[src/rtl/cxd2545_edge_timer.sv]
// Multi-channel edge timer: shared prescaler tick, toggle clock output and
// per-channel high-width / rise-to-rise period measurement with ack handshake.
module cxd2545_edge_timer #(
    parameter int unsigned CHANNELS = 2,
    parameter int unsigned CNT_W    = 31,
    parameter int unsigned DIV_W    = 16,
    parameter int unsigned TOG_W    = 16
) (
    input  logic                      clk,
    input  logic                      rst_n,
    input  logic                      enable,
    input  logic [DIV_W-1:0]          div,
    input  logic [TOG_W-1:0]          toggle_cnt,
    input  logic [CHANNELS-1:0]       mode,
    input  logic [CHANNELS-1:0]       trigger,
    input  logic [CHANNELS-1:0]       ack,
    output logic                      tick,
    output logic                      toggle_clk,
    output logic [CHANNELS-1:0]       meas_valid,
    output logic [CHANNELS-1:0]       meas_ovf,
    output logic [CHANNELS*CNT_W-1:0] meas_count
);

    localparam logic [CNT_W-1:0] CNT_MAX = '1;

    typedef enum logic {
        ST_IDLE = 1'b0,
        ST_RUN  = 1'b1
    } state_t;

    logic [DIV_W-1:0]    pre_cnt;
    logic [TOG_W-1:0]    tog_cnt;
    logic [CHANNELS-1:0] sync1;
    logic [CHANNELS-1:0] sync2;
    logic [CHANNELS-1:0] prev;
    logic [CHANNELS-1:0] rise_c;
    logic [CHANNELS-1:0] fall_c;

    state_t              state_q    [CHANNELS];
    state_t              state_d    [CHANNELS];
    logic [CNT_W-1:0]    run_cnt_q  [CHANNELS];
    logic [CNT_W-1:0]    run_cnt_d  [CHANNELS];
    logic [CHANNELS-1:0] sat_q;
    logic [CHANNELS-1:0] sat_d;
    logic [CHANNELS-1:0] cur_mode_q;
    logic [CHANNELS-1:0] cur_mode_d;
    logic [CHANNELS-1:0] latch_c;

    // Prescaler: registered one-clk tick every div+1 enabled clocks
    always_ff @(posedge clk or negedge rst_n) begin
        if (!rst_n) begin
            pre_cnt <= '0;
            tick    <= 1'b0;
        end else if (!enable) begin
            pre_cnt <= '0;
            tick    <= 1'b0;
        end else if (pre_cnt >= div) begin
            pre_cnt <= '0;
            tick    <= 1'b1;
        end else begin
            pre_cnt <= pre_cnt + DIV_W'(1);
            tick    <= 1'b0;
        end
    end

    // Toggle output: flips every toggle_cnt+1 ticks
    always_ff @(posedge clk or negedge rst_n) begin
        if (!rst_n) begin
            tog_cnt    <= '0;
            toggle_clk <= 1'b0;
        end else if (tick) begin
            if (tog_cnt >= toggle_cnt) begin
                tog_cnt    <= '0;
                toggle_clk <= ~toggle_clk;
            end else begin
                tog_cnt <= tog_cnt + TOG_W'(1);
            end
        end
    end

    // Trigger synchroniser every clk; edge reference sampled on tick only
    always_ff @(posedge clk or negedge rst_n) begin
        if (!rst_n) begin
            sync1 <= '0;
            sync2 <= '0;
            prev  <= '0;
        end else begin
            sync1 <= trigger;
            sync2 <= sync1;
            if (tick) begin
                prev <= sync2;
            end
        end
    end

    assign rise_c = sync2 & ~prev;
    assign fall_c = ~sync2 & prev;

    // Channel state registers
    always_ff @(posedge clk or negedge rst_n) begin
        if (!rst_n) begin
            for (int i = 0; i < int'(CHANNELS); i++) begin
                state_q[i]   <= ST_IDLE;
                run_cnt_q[i] <= '0;
            end
            sat_q      <= '0;
            cur_mode_q <= '0;
        end else begin
            for (int i = 0; i < int'(CHANNELS); i++) begin
                state_q[i]   <= state_d[i];
                run_cnt_q[i] <= run_cnt_d[i];
            end
            sat_q      <= sat_d;
            cur_mode_q <= cur_mode_d;
        end
    end

    // Channel next-state: start, terminate/latch, or count with saturation
    always_comb begin
        state_d    = state_q;
        run_cnt_d  = run_cnt_q;
        sat_d      = sat_q;
        cur_mode_d = cur_mode_q;
        latch_c    = '0;
        for (int i = 0; i < int'(CHANNELS); i++) begin
            if (tick) begin
                case (state_q[i])
                    ST_IDLE: begin
                        if (rise_c[i]) begin
                            state_d[i]    = ST_RUN;
                            run_cnt_d[i]  = CNT_W'(1);
                            sat_d[i]      = 1'b0;
                            cur_mode_d[i] = mode[i];
                        end
                    end
                    ST_RUN: begin
                        if (!cur_mode_q[i] && fall_c[i]) begin
                            latch_c[i] = 1'b1;
                            state_d[i] = ST_IDLE;
                        end else if (cur_mode_q[i] && rise_c[i]) begin
                            latch_c[i]    = 1'b1;
                            run_cnt_d[i]  = CNT_W'(1);
                            sat_d[i]      = 1'b0;
                            cur_mode_d[i] = mode[i];
                        end else if (run_cnt_q[i] == CNT_MAX) begin
                            sat_d[i] = 1'b1;
                        end else begin
                            run_cnt_d[i] = run_cnt_q[i] + CNT_W'(1);
                        end
                    end
                    default: state_d[i] = ST_IDLE;
                endcase
            end
        end
    end

    // Result registers: a latch beats a coincident ack
    always_ff @(posedge clk or negedge rst_n) begin
        if (!rst_n) begin
            meas_valid <= '0;
            meas_ovf   <= '0;
            meas_count <= '0;
        end else begin
            for (int i = 0; i < int'(CHANNELS); i++) begin
                if (latch_c[i]) begin
                    meas_count[i*CNT_W +: CNT_W] <= run_cnt_q[i];
                    meas_ovf[i]                  <= sat_q[i];
                    meas_valid[i]                <= 1'b1;
                end else if (ack[i]) begin
                    meas_valid[i] <= 1'b0;
                end
            end
        end
    end

endmodule

[config.mk]
export PLATFORM = ihp-sg13g2
export DESIGN_NAME = cxd2545_edge_timer
export DESIGN_NICKNAME = d
export VERILOG_FILES = /design/src/rtl/cxd2545_edge_timer.sv
export SDC_FILE = /design/constraint.sdc
export NUM_CORES = 1
export LEC_CHECK = 0
export BUFFER_PORTS_ARGS = -buffer_cell sg13g2_buf_2
export CORE_ASPECT_RATIO = 0.5
export CORE_MARGIN = 25
export CORE_UTILIZATION = 27
export DETAILED_ROUTE_END_ITERATION = 7
export PLACE_DENSITY = 0.43
export SETUP_SLACK_MARGIN = 0.1
export SLEW_MARGIN = 20
export SYNTH_ARGS = -nofsm -noshare
export SYNTH_HDL_FRONTEND = slang
export SYNTH_SLANG_ARGS = --single-unit
[constraint.sdc]
create_clock -name clk -period 1.9 [get_ports clk]
set_input_delay 0.285 -clock clk [delete_from_list [all_inputs] [get_ports clk]]
set_output_delay 0.285 -clock clk [all_outputs]
set_load 0.02 [all_outputs]
==> results.toml, run 1 <==
[floorplanning]
n_tap_cell = 0
placeableCoreArea_mm2 = 0.05936
io_pins = 109
die_area_mm2 = 0.08984
start_util = 0.2780
die_height_um = 224.8
die_width_um = 399.6
num_rows = 45

[critical_path]
end_kind = "flip-flop"
path_class = "reg2reg"
path_cells = "and4_1 -> nand4_1 -> buf_2 -> nor2_2 -> and3_1 -> and4_2 -> nand3_1 -> xnor2_1 -> a21oi_2"
slowest_delay_ps = 250
cp_max_fo = 6
crit_family = "simple AND/OR/NAND/NOR gates"
slowest_stage = "and4_1"
required_ps = 2060
worst-path-buf-inv = 1
cp-start-kind = "flip-flop"
arrival_ps = 1830

[yosys]
ys_warn_count = 1
netlist.area_leader.share = 0.5166
ys_types = 38
synth_ff_type = "dfrbpq_1"
yosysTopAreaCell = "dfrbpq_1"
synthTopCellsByArea = "dfrbpq_1 52%, mux2_1 6.9%, o21ai_1 6.8%, a21oi_1 3.6%, nand2_1 3.4%"
synth_nets = 997
mappedNetlistArea_mm2 = 0.01650
synthCells = 956
synth-seq-cells = 174
syn_area_per_cell_um2 = 17.26
yosysSeqAreaShare = 0.5166

[cells_and_area]
n_fill_cell = 3828
drive_gt1_frac = 0.1711
nets = 1163
final_cell_mix = "174 x dfrbpq_1, 123 x o21ai_1, 119 x buf_2, 81 x buf_1, 77 x nand2_1"
stdcell_area_mm2 = 0.01959
final_common_cell = "dfrbpq_1"
diodes = 0
synthToLayoutAreaGrowth_pct = 18.69

[clock_tree]
cts_tree = "built"
root_buffer = "buf_16"
clk_latency_ps = 300
clock-sinks = 174
cts_inserted_buffers = 49
htree_levels = 5
clockBufferDepth = 3
clk_pin_slew_ps = 20

[timing]
finalHoldViolations = 0
max_slew_margin = 0.8298
fin_tns_setup_ps = 0
min_period_ps = 1672
drv_fanout = 1
rsz0062_at_grt = "yes"
tightest_slew_ps = 426.7
setup_viol_count_final = 0
finalCritPeriodShare = 0.8801
fmax_mhz = 598.0
finClkSkew_ps = 22.89
slew_violations = 0
fin_ws_ps = 227.8

[route]
vias = 7026
wl_metal2_um = 18900
routed-wl-metal3_um = 13140
drc_errors = 0
firstDrtPassIters = 4
ant_nets = 0
viasPerCell = 6.196
wire_per_inst_um = 28.58
metal4_length_um = 372
drtIter0Drc = 307
routed_wl_um = 32410

[global_routing]
antenna_found_initial = 0
grt_pass1_vias = 7308
grt_max_degree = 17
grt_util_all_layers = 0.04718
gr-total-overflow = 0
grt_pass1_wl_um = 50270

[min_path]
worstHoldPathType = "in2reg"

[placed_design]
gp_congestion = 0.4658
place_area_mm2 = 0.01714
dp_hpwl_um = 24470
portBuffers = 108
dp_slack_ps = 123.5

[pwr]
ir_drop_uv = 6374
p_per_area_mw_per_mm2 = 551.4
leakagePower_nw = 2609
power_mw = 10.80

[run]
max-cap-violations = 0

[outcome]
violations = "fanout limit"
status = "finished, violations left"
==> where the power goes <==
group / switching [mW] / internal [mW]
combinational: 0.270 / 0.181
sequential: 0.0763 / 5.07
clock: 1.44 / 3.76
total: 1.79 / 9.01
==> sequential cells by signal (all words and copies together), names as in the netlist <==
name        flops
meas_count     62
run_cnt_q      62
pre_cnt        16
tog_cnt        16
cur_mode_q      2
meas_ovf        2
meas_valid      2
prev            2
sat_q           2
state_q         2
sync1           2
sync2           2
tick            1
toggle_clk      1
==> cells in the mapped netlist, types with 6 or more instances <==
library cell and number:
buf_1 50, nor2_1 63, xor2_1 6, xnor2_1 21, nand3_1 45, or2_1 8, inv_1 42, nand4_1 21
buf_2 22, and4_1 14, a22oi_1 7, buf_8 17, a221oi_1 11, nand2_1 77, a21oi_1 66, a21o_1 8
dfrbpq_1 174, and2_1 23, o21ai_1 123, nand2b_1 36, mux2_1 63, and3_1 11, nor2b_1 11
==> cells by family (layout without fill, tap and decap cells) <==
logic type	after synthesis	after routing	synth area share
xor+xnor	27	27	0.02375
simple gates	339	339	0.1877
buf+inv	133	311	0.07400
flops	174	174	0.5166
mux	63	63	0.06927
compound gates	220	220	0.1287
==> metrics by stage <==
stage / hold WS, ps / utilization / cells
after floorplan: 183.6 / - / 956
after global placement: 187.1 / 0.2888 / 1058
after detailed placement: 188.0 / 0.2888 / 1058
after CTS: 42.03 / 0.3275 / 1121
after global routing: 86.56 / 0.3300 / 1134
final: 107.5 / 0.3300 / 1134
==> repair_timing <==
action / CTS / global route
setup endpoints to repair: 0 / 34
hold buffers: 0 / 1
setup buffers: 0 / 12
gates resized for setup: 0 / 7
endpoints found under the hold margin: 0 / 1
==> layer usage <==
| layer | global-route usage | vias to the layer above | share of wire |
|---|---|---|---|
| Metal5 | 0 | - | 0 |
| Metal4 | 0 | 0 | 0.011 |
| Metal3 | 0.07302 | 75 | 0.41 |
| Metal2 | 0.1204 | 3185 | 0.58 |
| Metal1 | - | 3766 | - |
==> cell type report <==
class | instances | area [um2] | share of cell area
clock inverter | 14 | 76.20 | 0.003891
sequential | 174 | 8524 | 0.4352
timing repair buffer | 206 | 1774 | 0.09060
multi-input combinational | 649 | 6760 | 0.3452
inverter | 42 | 228.6 | 0.01167
clock buffer | 49 | 2223 | 0.1135
==> path summary, 6_finish.rpt <==
path                       slack (ps)        from       endpoint  cells past startpoint
setup / recovery                  230  tog_cnt[0]    tog_cnt[15]                      9
setup reg to reg                  230  tog_cnt[0]    tog_cnt[15]                      9
max in group asynchronous        1010       rst_n  meas_count[9]                      4
hold / removal                    110  trigger[0]       sync1[0]                      1
hold reg to reg                   190    sync1[0]       sync2[0]                      0
min in group asynchronous         410       rst_n       sat_q[0]                      2
Note: power is estimated with default switching activity, not from simulation.
==> run 2: changes to the inputs <==
- CORE_MARGIN: 25 -> 20
==> run 2 against run 1 <==
Net effect:
- final cell count is essentially flat
- clock skew shrank 1.3 ps
- utilization shrank 0.073 points
- setup slack gained 21 ps
- wire length shrank 3.6%
- critical path type unchanged
- via count shrank 0.40%
- the run still ends with fanout limit unresolved
- sequential power is essentially flat
- critical path depth is the same
- register-to-register slack gained 20 ps
- largest cell class unchanged
- maximum frequency grew 1.3%
- cell area is essentially flat
- sequential cell count is the same
==> results.toml, run 2 (synthesis results as in run 1) <==
[floorplanning]
placeableCoreArea_mm2 = 0.05944
die_width_um = 389.6
start_util = 0.2776
die_area_mm2 = 0.08370
num_rows = 45
die_height_um = 214.8
io_pins = 109
n_tap_cell = 0

[timing]
setup_viol_count_final = 0
finalHoldViolations = 0
max_slew_margin = 0.8763
fmax_mhz = 605.7
finClkSkew_ps = 21.59
rsz0062_at_grt = "no"
finalCritPeriodShare = 0.8689
fin_tns_setup_ps = 0
tightest_slew_ps = 310.3
slew_violations = 0
fin_ws_ps = 249.0
drv_fanout = 1
min_period_ps = 1651

[route]
vias = 6998
wire_per_inst_um = 27.58
viasPerCell = 6.177
routed_wl_um = 31250
firstDrtPassIters = 4
drtIter0Drc = 276
ant_nets = 0
drc_errors = 0

[cells_and_area]
synthToLayoutAreaGrowth_pct = 18.59
nets = 1162
reg.largest.list = "meas_count (62), run_cnt_q (62)"
diodes = 0
n_fill_cell = 3818
drive_gt1_frac = 0.1739
final_common_cell = "dfrbpq_1"
final_cell_mix = "174 x dfrbpq_1, 124 x buf_2, 123 x o21ai_1, 77 x nand2_1, 76 x buf_1"

[global_routing]
grt_pass1_wl_um = 48520
grt_max_degree = 17
grt_util_all_layers = 0.04867
antenna_found_initial = 0
gr-total-overflow = 0
grt_pass1_vias = 7231

[clock_tree]
cts_tree = "built"
clk_latency_ps = 300
clock-sinks = 174
root_buffer = "buf_16"
clockBufferDepth = 3
clk_pin_slew_ps = 20
cts_inserted_buffers = 49
htree_levels = 5

[pwr]
ir_drop_uv = 8665
leakagePower_nw = 2619
p_per_area_mw_per_mm2 = 551.2

[critical_path]
required_ps = 2060
end_kind = "flip-flop"
cp_max_fo = 6
arrival_ps = 1810
cp-start-kind = "flip-flop"
path_class = "reg2reg"

[placed_design]
gp_congestion = 0.4895
dp_hpwl_um = 23830
portBuffers = 108
dp_slack_ps = 145.5

[outcome]
violations = "fanout limit"
status = "finished, violations left"

[min_path]
worstHoldPathType = "in2reg"

[run]
max-cap-violations = 0
## run 2: cell types whose count changed in the layout (fill, tap and decap cells not counted), sizes merged
cell / before / now
buf: 254 / 253
## run 2: power breakdown
group | switching, mW | internal, mW
combinational | 0.265 | 0.179
sequential | 0.0758 | 5.07
clock | 1.43 | 3.76
total | 1.78 | 9.01
## run 2: stage by stage
| step | cell area (um2) | instances | total power, mW | utilization | hold slack (ps) |
|---|---|---|---|---|---|
| after detailed placement | 17180 | 1060 | 5.625 | 0.2890 | 184.2 |
| after CTS | 19480 | 1123 | 10.86 | 0.3277 | 63.00 |
| final | 19570 | 1133 | 10.79 | 0.3292 | 106.1 |
| after global placement | 17180 | 1060 | 5.619 | 0.2890 | 187.7 |
| after global routing | 19570 | 1133 | 11.11 | 0.3292 | 78.41 |
| after floorplan | 16500 | 956 | 5.509 | - | 183.6 |
## run 2: cell type report
class                      instances  area [um2]  area share
sequential                       174        8524      0.4356
multi-input combinational        649        6759      0.3454
clock buffer                      49        2223      0.1136
timing repair buffer             205        1760     0.08993
inverter                          42       228.6     0.01168
clock inverter                    14       76.20    0.003894
## run 2: worst max-delay path, stage by stage (launching register included)
cell and delay (ps):
dfrbpq_1 240, and4_1 250, nand4_1 110, buf_2 120, nor2_2 80, and3_1 190, and4_2 220, nand3_1 130
xnor2_1 130, a21oi_2 60
## run 2: repair_timing
item                                    CTS  global route
endpoints found under the setup margin    1            30
endpoints found under the hold margin     0             1
gates resized for setup                   0             2
pin swaps                                 1             5
setup buffers                             0             9
hold buffers                              0             1
## run 2: path summary, 6_finish.rpt
kind	slack, ps	to	depth (start not counted)	startpoint
worst min-delay path	110	sync1[0]	1	trigger[0]
worst max-delay path	250	tog_cnt[15]	9	tog_cnt[0]
min in group asynchronous	440	run_cnt_q[53]	2	rst_n
worst max register to register	250	tog_cnt[15]	9	tog_cnt[0]
max in group asynchronous	1070	meas_count[43]	4	rst_n
worst min register to register	190	sync2[1]	0	sync1[1]
## run 2: per-layer routing
metal,routed length [um],track usage
Metal4,244,0
Metal3,12660,0.07520
Metal2,18340,0.1253
Metal5,0,0
==> run 3: changes to the inputs <==
- PLACE_DENSITY: 0.43 -> 0.52
- clock period: 1.9 -> 1.8 ns (I/O delays scaled with it)
==> run 3 against run 2 <==
Net effect:
- the flow still finishes with violations (fanout limit)
- setup slack worse by 59 ps
- final cell count rose by 0.53%
- total power is 5.5% higher
- clock-buffer cell count unchanged
- sequential share of layout area shrank 0.080 points
- utilization is 0.088 points higher
- wire length is 0.66% lower
- cell area grew 0.27%
- clock power rose by 5.4%
- sequential cell count unchanged
- critical path type unchanged
- critical endpoint is now run_cnt_q[18]
- largest cell class unchanged
==> results.toml, run 3 (synthesis results as in run 1) <==
[critical_path]
path_class = "reg2reg"
end_kind = "flip-flop"
required_ps = 1960
cp-start-kind = "flip-flop"
arrival_ps = 1770
cp_max_fo = 8

[global_routing]
grt_pass1_vias = 7208
grt_max_degree = 17
grt_pass1_wl_um = 48410
gr-total-overflow = 0
grt_util_all_layers = 0.04842
antenna_found_initial = 0

[clock_tree]
cts_inserted_buffers = 49
htree_levels = 5
clk_latency_ps = 300
root_buffer = "buf_16"
clk_pin_slew_ps = 20
clockBufferDepth = 3
clock-sinks = 174
cts_tree = "built"

[cells_and_area]
diodes = 0
synthToLayoutAreaGrowth_pct = 18.91
nets = 1168
drive_gt1_frac = 0.1765
final_common_cell = "dfrbpq_1"
stdcell_area_mm2 = 0.01962
final_cell_mix = "170 x dfrbpq_1, 123 x o21ai_1, 122 x buf_2, 84 x buf_1, 77 x nand2_1"
reg.largest.list = "meas_count (62), run_cnt_q (62)"
n_fill_cell = 3847

[timing]
max_slew_margin = 0.8355
fmax_mhz = 621.2
fin_tns_setup_ps = 0
slew_violations = 0
finalCritPeriodShare = 0.8943
tightest_slew_ps = 412.4
finClkSkew_ps = 14.09
min_period_ps = 1610
rsz0062_at_grt = "no"
setup_viol_count_final = 0
drv_fanout = 1
finalHoldViolations = 0

[floorplanning]
n_tap_cell = 0
start_util = 0.2776
die_width_um = 389.6
die_area_mm2 = 0.08370
io_pins = 109
die_height_um = 214.8
num_rows = 45
placeableCoreArea_mm2 = 0.05944

[route]
routed_wl_um = 31040
drc_errors = 0
ant_nets = 0
firstDrtPassIters = 4
wire_per_inst_um = 27.25
viasPerCell = 6.217
vias = 7081
drtIter0Drc = 408

[pwr]
leakagePower_nw = 2612
p_per_area_mw_per_mm2 = 580.1
ir_drop_uv = 5382

[run]
max-cap-violations = 0

[placed_design]
gp_congestion = 0.4822
place_area_mm2 = 0.01723
dp_hpwl_um = 23600
portBuffers = 108

[outcome]
violations = "fanout limit"
status = "finished, violations left"

[min_path]
worstHoldPathType = "in2reg"
[run 3: worst paths after layout]
path,from,endpoint,slack [ps],depth (start not counted)
min,trigger[0],sync1[0],90,1
min reg2reg,sync1[0],sync2[0],190,0
max reg2reg,run_cnt_q[3],run_cnt_q[18],190,10
max,run_cnt_q[3],run_cnt_q[18],190,10
min in group asynchronous,rst_n,meas_valid[0],240,1
max in group asynchronous,rst_n,run_cnt_q[45],990,4
[run 3: cell type report]
cell class | count | area, um2 | area share
Timing Repair Buffer | 211 | 1800 | 0.09172
Inverter | 42 | 228.6 | 0.01165
Clock buffer | 49 | 2223 | 0.1133
Sequential cell | 174 | 8531 | 0.4348
Clock inverter | 14 | 76.20 | 0.003884
Multi-Input combinational cell | 649 | 6764 | 0.3447
[run 3: metrics by stage]
stage | power (mW) | worst slack [ps] | hold slack (ps) | utilization | cells
finish | 11.38 | 190.2 | 92.34 | 0.3301 | 1139
global route | 11.70 | 66.29 | 73.44 | 0.3301 | 1139
CTS | 11.44 | 102.7 | 63.52 | 0.3285 | 1132
detailed placement | 5.939 | 72.17 | 186.3 | 0.2898 | 1069
global placement | 5.926 | 146.1 | 186.0 | 0.2898 | 1069
floorplan | 5.815 | 195.3 | 183.6 | - | 956
[run 3: routing by layer]
layer	vias to the layer above	share of wire	wire length [um]	GRT usage
Metal1	3774	-	-	-
Metal2	3200	0.60	18520	0.1295
Metal3	107	0.38	11900	0.07016
Metal4	0	0.020	616	0.001240
Metal5	-	0	0	0
[run 3: worst max-delay path, stage by stage, from the launching register on]
cell and delay [ps]:
dfrbpq_2 210, and4_1 190, and3_2 160, and4_1 180
nand4_1 110, buf_2 110, a21oi_2 110, buf_2 160
buf_1 120, o21ai_1 80, o21ai_1 50
[run 3: where the power goes]
group / total, mW / switching (mW) / internal, mW
clock network: 5.47 / 1.50 / 3.96
logic: 0.471 / 0.283 / 0.188
registers: 5.44 / 0.0846 / 5.36
[run 3: timing repair]
action	in CTS	in global routing
gates cloned	0	0
endpoints found under the setup margin	7	48
resized for setup	1	11
hold endpoints to repair	0	1
hold buffers	0	1
pin swaps	1	5
setup buffers	0	6
